File: src/rtl/dds_waveform_generator.sv
// DDS waveform generator: phase accumulator feeding a two-stage shaping pipeline
// (sawtooth, square, triangle, sine family, noise, midscale) with amplitude attenuation.
module dds_waveform_generator #(
  parameter int                 DATA_W  = 8,
  parameter int                 PHASE_W = 16,
  parameter logic [PHASE_W-1:0] FTW_RST = PHASE_W'(1) << (PHASE_W - DATA_W)
) (
  input  logic               clk,
  input  logic               rst,
  input  logic               en,
  input  logic [PHASE_W-1:0] ftw_in,
  input  logic               ftw_load,
  input  logic [2:0]         slc,
  input  logic [DATA_W-1:0]  duty,
  input  logic [1:0]         amp,
  output logic [DATA_W-1:0]  out,
  output logic               out_valid,
  output logic               wrap
);

  localparam int                LUT_N  = 1 << (DATA_W - 2);
  localparam int                MID_I  = 1 << (DATA_W - 1);
  localparam logic [DATA_W-1:0] MID    = DATA_W'(MID_I);
  localparam logic [DATA_W-1:0] MID_M1 = DATA_W'(MID_I - 1);
  localparam logic [DATA_W-1:0] FS     = '1;

  // Galois feedback masks giving a maximal-length sequence for each width.
  function automatic logic [DATA_W-1:0] lfsr_taps(input int w);
    case (w)
      3:       return DATA_W'(16'h0006);
      4:       return DATA_W'(16'h000C);
      5:       return DATA_W'(16'h0014);
      6:       return DATA_W'(16'h0030);
      7:       return DATA_W'(16'h0060);
      8:       return DATA_W'(16'h00B8);
      9:       return DATA_W'(16'h0110);
      10:      return DATA_W'(16'h0240);
      11:      return DATA_W'(16'h0500);
      12:      return DATA_W'(16'h0E08);
      13:      return DATA_W'(16'h1C80);
      14:      return DATA_W'(16'h3802);
      15:      return DATA_W'(16'h6000);
      default: return DATA_W'(16'hD008);
    endcase
  endfunction

  localparam logic [DATA_W-1:0] LFSR_TAPS = lfsr_taps(DATA_W);

  // Quarter-wave entry round((M-1)*sin(pi/2*(i+0.5)/LUT_N)), evaluated in Q30 fixed point
  // with a Taylor series so the table folds to constants at elaboration.
  function automatic int sin_entry(input int i);
    longint x, x2, term, sum;
    x    = (longint'(1686629713) * longint'(2 * i + 1)) / longint'(2 * LUT_N);
    x2   = (x * x) >>> 30;
    term = x;
    sum  = x;
    for (int k = 1; k <= 8; k++) begin
      term = -((term * x2) >>> 30) / longint'((2 * k) * (2 * k + 1));
      sum  = sum + term;
    end
    return int'((longint'(MID_I - 1) * sum + (longint'(1) <<< 29)) >>> 30);
  endfunction

  logic [DATA_W-2:0] sin_lut [LUT_N];

  for (genvar gi = 0; gi < LUT_N; gi++) begin : g_lut
    localparam int                QV_I = sin_entry(gi);
    localparam logic [DATA_W-2:0] QV   = QV_I[DATA_W-2:0];
    assign sin_lut[gi] = QV;
  end

  // Stage 0 state
  logic [PHASE_W-1:0] acc;
  logic [PHASE_W-1:0] ftw;
  logic [PHASE_W:0]   acc_sum;
  logic [DATA_W-1:0]  lfsr;
  logic [DATA_W-1:0]  lfsr_next;

  // Stage 1 state
  logic [DATA_W-1:0]  p1;
  logic [2:0]         slc1;
  logic [DATA_W-1:0]  duty1;
  logic [1:0]         amp1;
  logic [DATA_W-1:0]  noise1;
  logic               valid1;

  // Shaping datapath
  logic [1:0]           quad;
  logic [DATA_W-3:0]    lut_a;
  logic [DATA_W-1:0]    sine;
  logic [DATA_W-1:0]    tri_w;
  logic [DATA_W-1:0]    wave;
  logic signed [DATA_W:0] dev;
  logic signed [DATA_W:0] dev_sh;
  logic [DATA_W-1:0]    shaped;

  assign acc_sum   = {1'b0, acc} + {1'b0, ftw};
  assign lfsr_next = (lfsr >> 1) ^ (lfsr[0] ? LFSR_TAPS : '0);

  // Stage 0: FTW capture (independent of en), phase accumulation, wrap pulse, noise source.
  always_ff @(posedge clk or negedge rst) begin
    if (!rst) begin
      ftw  <= FTW_RST;
      acc  <= '0;
      wrap <= 1'b0;
      lfsr <= '1;
    end else begin
      if (ftw_load) ftw <= ftw_in;
      if (en) begin
        acc  <= acc_sum[PHASE_W-1:0];
        wrap <= acc_sum[PHASE_W];
        lfsr <= lfsr_next;
      end else begin
        wrap <= 1'b0;
      end
    end
  end

  // Stage 1: latch phase and all shaping controls together so a sample is self-consistent.
  always_ff @(posedge clk or negedge rst) begin
    if (!rst) begin
      p1     <= '0;
      slc1   <= '0;
      duty1  <= '0;
      amp1   <= '0;
      noise1 <= '0;
    end else if (en) begin
      p1     <= acc[PHASE_W-1 -: DATA_W];
      slc1   <= slc;
      duty1  <= duty;
      amp1   <= amp;
      noise1 <= lfsr;
    end
  end

  // Waveform selection and attenuation about midscale.
  always_comb begin
    quad  = p1[DATA_W-1 -: 2];
    lut_a = p1[DATA_W-3:0];
    sine  = MID;
    case (quad)
      2'd0: sine = MID + {1'b0, sin_lut[lut_a]};
      2'd1: sine = MID + {1'b0, sin_lut[~lut_a]};
      2'd2: sine = MID_M1 - {1'b0, sin_lut[lut_a]};
      2'd3: sine = MID_M1 - {1'b0, sin_lut[~lut_a]};
    endcase

    tri_w = {p1[DATA_W-2:0], 1'b0};
    if (p1[DATA_W-1]) tri_w = ~tri_w;

    wave = MID;
    case (slc1)
      3'b000:  wave = p1;
      3'b001:  wave = (p1 < duty1) ? FS : '0;
      3'b010:  wave = tri_w;
      3'b011:  wave = sine;
      3'b100:  wave = (sine >= MID) ? sine : (FS - sine);
      3'b101:  wave = (sine >= MID) ? sine : MID;
      3'b110:  wave = noise1;
      default: wave = MID;
    endcase

    dev    = $signed({1'b0, wave}) - $signed({1'b0, MID});
    dev_sh = dev >>> amp1;
    shaped = DATA_W'(dev_sh + $signed({1'b0, MID}));
  end

  // Stage 2: registered output; the valid flag tracks en through both stages every cycle.
  always_ff @(posedge clk or negedge rst) begin
    if (!rst) begin
      out       <= '0;
      valid1    <= 1'b0;
      out_valid <= 1'b0;
    end else begin
      valid1    <= en;
      out_valid <= valid1;
      if (en) out <= shaped;
    end
  end

endmodule

File: config.mk
export PLATFORM = asap7
export DESIGN_NAME = dds_waveform_generator
export DESIGN_NICKNAME = d
export VERILOG_FILES = /design/src/rtl/dds_waveform_generator.sv
export SDC_FILE = /design/constraint.sdc
export NUM_CORES = 1
export LEC_CHECK = 0
export ABC_AREA = 1
export BUFFER_PORTS_ARGS = -buffer_cell BUFx2_ASAP7_75t_R
export CAP_MARGIN = 20
export CORE_MARGIN = 2
export CORE_UTILIZATION = 58
export CORNER = TC
export CTS_BUF_LIST = BUFx8_ASAP7_75t_R
export DETAILED_ROUTE_END_ITERATION = 6
export PLACE_DENSITY = 0.78
export SYNTH_ARGS = -nofsm -noshare
export SYNTH_HDL_FRONTEND = slang
export SYNTH_SLANG_ARGS = --single-unit
File: constraint.sdc
# times in ps, capacitances in fF
create_clock -name clk -period 430 [get_ports clk]
set_clock_uncertainty 15 [all_clocks]
set_input_delay 86 -clock clk [delete_from_list [all_inputs] [get_ports clk]]
set_output_delay 86 -clock clk [all_outputs]
set_load 1 [all_outputs]
==> results of run 1 <==
==> cell families after synthesis <==
family                     after synthesis
buffers and inverters                  128
other                                    1
xor gates and xnor gates                39
and+or+nand+nor                        246
DFF                                     80
AOI/OAI and AO/OA                      235
adders and majority gates                3
==> power groups by stage <==
stage               clock (mW)  combinational, mW  sequential [mW]
CTS                      0.167              0.893            0.333
detailed placement           0              0.892            0.337
global placement             0              0.876            0.336
global route             0.175              0.935            0.338
floorplan                    0              0.829            0.323
finish                   0.164              0.894            0.333
==> layer usage <==
metal	GRT usage (%)	up-vias
M7	0	-
M6	0	0
M5	2.15	0
M4	2.10	44
M3	15.8	306
M2	15.7	3540
M1	-	2491
==> final timing paths <==
path | endpoint | slack, ps | depth (start not counted)
setup / recovery | out[0] | 44 | 11
hold / removal | out_valid | 32 | 1
setup reg to reg | out[0] | 44 | 11
hold reg to reg | out_valid | 32 | 1
max in group asynchronous | noise1[4] | 253 | 2
min in group asynchronous | duty1[3] | 38 | 1
==> cell usage in the layout (no fill, tap or decap) <==
cell type / synthesis / layout
NAND2x2: 3 / 3
AND4x1: 1 / 1
INVx2: 7 / 9
NOR2x2: 4 / 4
OR2x2: 4 / 4
AND3x1: 13 / 13
OR3x1: 2 / 2
AOI221x1: 3 / 3
MAJx2: 1 / 1
OA21x2: 14 / 14
BUFx3: 6 / 16
NAND2x1: 62 / 62
AOI211x1: 1 / 1
NAND3x1: 6 / 6
NOR2x1: 119 / 119
OAI21x1: 55 / 55
DFFASRHQNx1: 80 / 80
OA211x2: 3 / 3
AOI22x1: 6 / 6
AOI21x1: 61 / 61
XNOR2x2: 17 / 17
BUFx2: 19 / 42
TIEHIx1: 1 / 80
AO32x1: 1 / 1
FAx1: 2 / 2
BUFx6f: 9 / 2
BUFx8: 1 / 11
NOR3x1: 5 / 5
INVx1: 81 / 81
AO221x1: 1 / 1
INVx3: 0 / 2
AND2x2: 27 / 27
OAI22x1: 2 / 2
AO21x1: 88 / 88
XOR2x2: 22 / 22
==> layout make-up <==
cell class / count / area [um^2]
fill: 841 / 54.1
multi-input combinational: 523 / 54.8
tie: 80 / 3.50
clock inverter: 4 / 0.248
timing repair buffer: 60 / 4.75
inverter: 88 / 3.97
clock buffer: 11 / 1.92
sequential: 80 / 30.3
tap: 92 / 2.68
==> sequential cells by signal, summed over array words and instances (netlist names) <==
signal,cells
out_valid,1
noise1,8
ftw,16
out,8
amp1,2
duty1,8
p1,8
acc,16
wrap,1
slc1,3
lfsr,8
valid1,1
==> per-stage QoR <==
stage / std cells / power, mW / instance area (um^2)
after floorplan: 811 / 1.15 / 96.7
after global placement: 923 / 1.21 / 100
after detailed placement: 923 / 1.23 / 100
after CTS: 938 / 1.39 / 102
after global routing: 938 / 1.45 / 102
final: 938 / 1.39 / 102
==> worst max-delay path, delay by kind of cell (launching register included) <==
| kind | cells | cell delay (ps) |
|---|---|---|
| flip-flops | 1 | 68 |
| buffers and inverters | 1 | 64 |
| AND/OR/NAND/NOR | 4 | 109 |
| AO/OA/AOI/OAI | 6 | 107 |
==> impl_metrics.yaml, run 1 <==
clocking:
  cts.sinks: 80
  htree_levels: 3
  postCtsSetupRepairBufs: 0
  clkTransAtPathRegs_ps: 16
  postCtsHoldBufs: 0
  clock_latency_ps: 55
  postCtsResizedCells: 0
  cts_root_buf: "BUFx8"
  cts.path.max_buffers: 2
  cts_tree: "built"
  cts_buffers: 9
finish:
  fin_util_pct: 65.4
  diodes: 0
  area_growth_pct: 9.60
  final_nets: 877
  drive_above_1_share_pct: 20.9
place:
  gp_congestion: 0.589
  dp_hpwl_um: 1310
  port_buffers: 42
  post-place-ws_ps: 43.6
critical_path:
  crit_type: "register to register"
  cp_cell_sequence: "INVx1, NOR2x1, AO21x1, AOI21x1, AOI21x1, NOR2x1, AND2x2, OAI21x1, NAND2x2, AOI21x1, AOI21x1"
  worstSetupEndpointType: "register"
  cp-startpoint: "p1[0]"
  cp_common_cell: "AOI21x1"
  cp.arrival_ps: 407
  crit_slowest_cell: "DFFASRHQNx1"
  required_ps: 451
  slowest_delay_ps: 68
  startpoint_type: "register"
  worst-path-max-fanout: 11
  r2r-start: "p1[0]"
logic_synthesis:
  ys_warn_count: 1
  synth_compound_area_share_pct: 27.1
  yosys-top-cells-count: "119 x NOR2x1, 88 x AO21x1, 81 x INVx1"
  synthSimpleGateAreaFrac_pct: 24.4
  synth_seq_cells: 80
  yosysMostFrequentCell: "NOR2x1"
  synthCells: 732
  syn-cell-area_um2: 93.2
  yosysUniqueCellTypes: 36
  synth_largest_area_cell: "DFFASRHQNx1"
  synthArstFlopShare_pct: 100
  synth-adder-area-share_pct: 0.579
  seq_area_frac_synth_pct: 32.5
  synth_xor_area_share_pct: 6.71
  synth_comb_area_leader: "compound AO/OA/AOI/OAI gates"
  yosys-top-cells-area: "DFFASRHQNx1 33%, NOR2x1 11%, AO21x1 8.3%, AOI21x1 7.6%, OAI21x1 6.9%"
  synth_top_area_share_pct: 32.5
  syn_area_per_cell_um2: 0.127
  synth-main-ff-cell: "DFFASRHQNx1"
die:
  die_area_um2: 278
  io_pins: 43
  placementRows: 46
  dieWidth_um: 16.7
  die_h_um: 16.7
  initial_core_util_pct: 59.6
  core-area_um2: 156
pwr:
  ir_drop_uv: 4150
  power_density_nw_per_um2: 13600
  leakagePower_nw: 64.6
  power_frac_clock_pct: 11.8
  p_seq_share_pct: 23.9
  p_sw_share_pct: 46.7
  internal_power_mw: 0.741
  p_sw_mw: 0.650
  combPwrFrac_pct: 64.3
detailed_routing:
  wl_m4_um: 132
  antenna_left: 0
  wl_per_cell_um: 1.78
  top_layer: "M5"
  wirelength_um: 1670
  drc: 0
  vias: 6381
  wl_m3_um: 879
  wl_m2_um: 613
  routed_via_density: 6.80
  firstDrtPassIters: 4
  drtIter0Drc: 204
sta:
  fin_setup_tns_ps: 0
  final.min_clock_period_ps: 386
  hold_violations: 0
  max-slew-margin-rel_pct: 35.4
  setup_violations: 0
  worst_pin_slew_ps: 207
  fin_crit_sh_pct: 89.8
  slew_viol_final: 0
  whs_ps: 31.9
  max_clock_freq_ghz: 2.59
  setup_slack_ps: 43.8
  rsz0062_at_grt: "false"
run:
  maxCapViolCount: 0
hold_path:
  hold_path.class: "register to register"
  min_from: "valid1"
global_routing:
  grt_pass1_wl_um: 2780
  overflow: 0
  first_global_vias: 5898
  grt_max_degree: 74
  grtUsageTotal_pct: 7.40
status:
  outcome: "finished clean"
No activity file was read; power rests on OpenSTA's default activity.
==> inputs of run 2 (changes only) <==
--- a/config.mk
+++ b/config.mk
@@ -13,7 +13,7 @@
 export CORNER = TC
 export CTS_BUF_LIST = BUFx8_ASAP7_75t_R
 export DETAILED_ROUTE_END_ITERATION = 6
-export PLACE_DENSITY = 0.78
+export PLACE_DENSITY_LB_ADDON = 0.08
 export SYNTH_ARGS = -nofsm -noshare
 export SYNTH_HDL_FRONTEND = slang
 export SYNTH_SLANG_ARGS = --single-unit
==> impl_metrics.yaml, run 2 (synthesis gave the netlist of run 1 again) <==
clocking:
  cts_root_buf: "BUFx8"
  clock_latency_ps: 56
  postCtsResizedCells: 0
  htree_levels: 3
  cts_tree: "built"
  clkTransAtPathRegs_ps: 18
  cts.path.max_buffers: 2
  postCtsHoldBufs: 0
  cts.sinks: 80
  cts_buffers: 9
  postCtsSetupRepairBufs: 0
place:
  port_buffers: 42
  dp_hpwl_um: 1310
  gp_congestion: 0.533
pwr:
  leakagePower_nw: 64.7
  ir_drop_uv: 4210
  p_sw_share_pct: 47.1
  power_density_nw_per_um2: 13600
  combPwrFrac_pct: 63.9
  power_frac_clock_pct: 12.0
  p_sw_mw: 0.657
  p_seq_share_pct: 24.1
  finalPower_mw: 1.39
  internal_power_mw: 0.736
detailed_routing:
  antenna_left: 0
  routed_via_density: 6.72
  wirelength_um: 1660
  drtIter0Drc: 127
  vias: 6311
  firstDrtPassIters: 2
  drc: 0
  wl_per_cell_um: 1.77
critical_path:
  cp.arrival_ps: 408
  worstSetupEndpointType: "register"
  crit_type: "register to register"
  worst-path-max-fanout: 10
  r2r_slack_ps: 44
  startpoint_type: "register"
  crit_end: "out[2]"
  r2r-start: "p1[1]"
  timing.rr.end: "out[2]"
  reg2reg_depth: 11
  required_ps: 452
  cp-startpoint: "p1[1]"
sta:
  max_clock_freq_ghz: 2.59
  rsz0062_at_grt: "false"
  fin_crit_sh_pct: 89.8
  max-slew-margin-rel_pct: 57.5
  fin_setup_tns_ps: 0
  setup_violations: 0
  slew_viol_final: 0
  worst_pin_slew_ps: 136
  hold_violations: 0
  final.min_clock_period_ps: 386
finish:
  final_cell_mix: "119 x NOR2x1, 88 x AO21x1, 82 x INVx1"
  final_nets: 877
  area_growth_pct: 9.68
  final_common_cell: "NOR2x1"
  diodes: 0
  drive_above_1_share_pct: 20.9
  top_regs: "acc x16, ftw x16"
die:
  die_area_um2: 278
  initial_core_util_pct: 59.6
  dieWidth_um: 16.7
  core-area_um2: 156
  io_pins: 43
  placementRows: 46
  die_h_um: 16.7
run:
  maxCapViolCount: 0
hold_path:
  hold_path.class: "register to register"
global_routing:
  grt_max_degree: 74
  overflow: 0
  first_global_vias: 5724
  grtUsageTotal_pct: 7.32
  grt_pass1_wl_um: 2720
status:
  outcome: "finished clean"
==> run 2: cell types whose count changed in the layout (fill, tap and decap cells not counted), sizes merged <==
| cell | previous run | this run |
|---|---|---|
| INV | 92 | 94 |
| BUF | 71 | 70 |
==> run 2: worst min-delay path by stage <==
stage / from / slack [ps] / endpoint / cells past startpoint
after floorplan: valid1 / 32 / out_valid / 1
after global placement: valid1 / 32 / out_valid / 1
after detailed placement: valid1 / 33 / out_valid / 1
after CTS: valid1 / 33 / out_valid / 1
after global routing: duty[7] / 32 / duty1[7] / 2
final: valid1 / 33 / out_valid / 1
==> run 2: stage by stage <==
stage          hold WS, ps  instance area, um^2  util [%]  worst slack, ps  cells
2_1_floorplan         31.6                 96.7         -             97.8    811
3_3_place_gp          32.4                  100      64.0             49.0    923
3_5_place_dp          33.2                  100      64.0             44.7    923
4_1_cts               32.8                  102      65.4             46.1    939
5_1_grt               31.5                  102      65.4             31.7    939
6_report              32.6                  102      65.4             43.7    939
==> run 2: per-layer routing <==
layer  GRT usage, %  wire, um  up-vias
M1                -         -     2492
M2             16.1       650     3491
M3             15.7       861      297
M4             2.03       127       31
M5             1.51        25        0
M6                0         0        0
M7                0         0        -
==> run 2: layout make-up <==
cell class,count,area (um^2)
clock inverter,6,0.437
timing repair buffer,60,4.81
sequential,80,30.3
multi-input combinational,523,54.8
fill,845,54.0
clock buffer,10,1.75
inverter,88,3.97
tie,80,3.50
tap,92,2.68
==> run 2: power groups by stage <==
stage,sequential [mW],clock [mW],combinational [mW]
floorplan,0.323,0,0.829
finish,0.336,0.167,0.890
global placement,0.339,0,0.879
CTS,0.337,0.169,0.889
global route,0.341,0.176,0.932
detailed placement,0.341,0,0.888
==> run 2: critical path: stages (launching register included) <==
cell	delay (ps)
DFFASRHQNx1	99
BUFx3	47
XOR2x2	45
OAI21x1	18
AOI21x1	19
AOI21x1	15
NOR2x1	17
AND2x2	27
OAI21x1	14
NAND2x2	20
NAND2x1	15
NAND2x2	13
==> inputs of run 3 (changes only) <==
--- a/config.mk
+++ b/config.mk
@@ -6,13 +6,13 @@
 export NUM_CORES = 1
 export LEC_CHECK = 0
 export ABC_AREA = 1
-export BUFFER_PORTS_ARGS = -buffer_cell BUFx2_ASAP7_75t_R
 export CAP_MARGIN = 20
 export CORE_MARGIN = 2
 export CORE_UTILIZATION = 58
 export CORNER = TC
 export CTS_BUF_LIST = BUFx8_ASAP7_75t_R
 export DETAILED_ROUTE_END_ITERATION = 6
+export DONT_BUFFER_PORTS = 1
 export PLACE_DENSITY_LB_ADDON = 0.08
 export SYNTH_ARGS = -nofsm -noshare
 export SYNTH_HDL_FRONTEND = slang
==> constraint.sdc (replaced) <==
# times in ps, capacitances in fF
create_clock -name clk -period 430 [get_ports clk]
set_clock_uncertainty 15 [all_clocks]
set_input_delay 64.5 -clock clk [delete_from_list [all_inputs] [get_ports clk]]
set_output_delay 64.5 -clock clk [all_outputs]
set_load 1 [all_outputs]
==> impl_metrics.yaml, run 3 (synthesis gave the netlist of run 1 again) <==
status:
  outcome: "finished clean"
global_routing:
  grtUsageTotal_pct: 7.42
  grt_pass1_wl_um: 2770
  overflow: 0
  first_global_vias: 5795
  grt_max_degree: 81
critical_path:
  r2r_slack_ps: 57
  startpoint_type: "register"
  required_ps: 452
  crit_slowest_cell: "DFFASRHQNx1"
  slowest_delay_ps: 60
  cp_common_cell: "OAI21x1"
  cp_cell_sequence: "BUFx3, XNOR2x2, NAND2x1, OAI21x1, AOI21x1, INVx2, OAI21x1, OAI21x1, NAND2x1, AOI21x1, NAND2x2"
  crit_buf_inv: 2
  worst-path-max-fanout: 19
  worstSetupEndpointType: "register"
  cp.depth: 11
  reg2reg_depth: 11
  cp-startpoint: "p1[3]"
  crit_type: "register to register"
  crit_end: "out[2]"
  cp_top_family: "compound AO/OA/AOI/OAI gates"
  r2r-start: "p1[3]"
  timing.rr.end: "out[2]"
  cp.arrival_ps: 395
finish:
  finalNonFillerCells: 933
  final_area_um2: 102
  fin_util_pct: 65.0
  final_cell_mix: "119 x NOR2x1, 88 x AO21x1, 84 x INVx1"
  final_common_cell: "NOR2x1"
  area_growth_pct: 8.95
  final_nets: 871
  diodes: 0
  top_regs: "acc x16, ftw x16"
  drive_above_1_share_pct: 20.1
sta:
  whs_ps: 2.75
  worst_pin_slew_ps: 229
  fin_setup_tns_ps: 0
  max-slew-margin-rel_pct: 28.3
  max_clock_freq_ghz: 2.68
  rsz0062_at_grt: "false"
  slew_viol_final: 0
  setup_violations: 0
  hold_violations: 0
  final.min_clock_period_ps: 373
  fin_crit_sh_pct: 86.7
detailed_routing:
  wl_m2_um: 661
  wirelength_um: 1690
  wl_per_cell_um: 1.81
  wl_m3_um: 883
  wl_m4_um: 109
  routed_via_density: 6.70
  drc: 0
  antenna_left: 0
  vias: 6253
  drtIter0Drc: 119
  firstDrtPassIters: 3
die:
  core-area_um2: 156
  initial_core_util_pct: 59.6
  io_pins: 43
  die_area_um2: 278
  dieWidth_um: 16.7
  die_h_um: 16.7
  placementRows: 46
place:
  dp_hpwl_um: 1290
  post-place-cells: 878
  port_buffers: 0
  placed_cell_area_um2: 96.5
  gp_congestion: 0.544
clocking:
  cts_buffers: 9
  clock_latency_ps: 56
  cts.sinks: 80
  htree_levels: 3
  clkTransAtPathRegs_ps: 16
  cts_tree: "built"
  cts.path.max_buffers: 2
  postCtsSetupRepairBufs: 0
  cts_root_buf: "BUFx8"
run:
  maxCapViolCount: 0
pwr:
  leakagePower_nw: 63.8
  power_density_nw_per_um2: 13500
  ir_drop_uv: 3430
hold_path:
  min_from: "ftw_load"
  hold_path.class: "primary input to register"
==> run 3: worst min path at each step <==
stage                      to  slack (ps)  cells past startpoint
floorplan              ftw[8]          23                      0
global placement    out_valid          30                      0
detailed placement     valid1          31                      0
CTS                    ftw[6]         0.4                      1
global route          ftw[10]         0.2                      1
finish                ftw[11]           3                      1
==> run 3: final cells by class <==
class | instances | area, um^2
multi-input combinational | 523 | 54.8
timing repair buffer | 54 | 4.26
sequential | 80 | 30.3
clock inverter | 7 | 0.496
inverter | 88 | 3.95
fill | 848 | 54.7
clock buffer | 9 | 1.57
tie | 80 | 3.50
tap | 92 | 2.68
==> run 3: stage by stage <==
step	total power [mW]	setup WS, ps
after floorplan	1.15	97.8
after global placement	1.19	65.0
after detailed placement	1.20	59.7
after CTS	1.37	58.1
after global routing	1.43	43.2
final	1.37	57.0
==> run 3: worst register-to-register path: cells and delay by family (launching register included) <==
| family | cells | stage delay [ps] |
|---|---|---|
| flip-flops | 1 | 60 |
| buffers and inverters | 2 | 72 |
| AO/OA/AOI/OAI | 5 | 101 |
| AND/OR/NAND/NOR | 3 | 53 |
| XOR/XNOR | 1 | 55 |
==> run 3: power by group <==
part	switching (mW)	leakage (nW)	internal, mW
clock	0.0821	2.66	0.0772
combinational	0.504	47.3	0.372
sequential	0.0619	13.8	0.271
==> run 3: repair_timing <==
action,CTS,global route
endpoints found under the setup margin,0,0
hold endpoints to repair,112,15
hold buffers,37,2
==> run 3: metal layers <==
| layer | track usage [%] | part of all wire, % | up-vias |
|---|---|---|---|
| M5 | 1.44 | 1.8 | 0 |
| M7 | 0 | 0 | - |
| M3 | 15.6 | 52 | 256 |
| M4 | 2.10 | 6.5 | 31 |
| M2 | 16.6 | 39 | 3486 |
| M6 | 0 | 0 | 0 |
| M1 | - | - | 2480 |
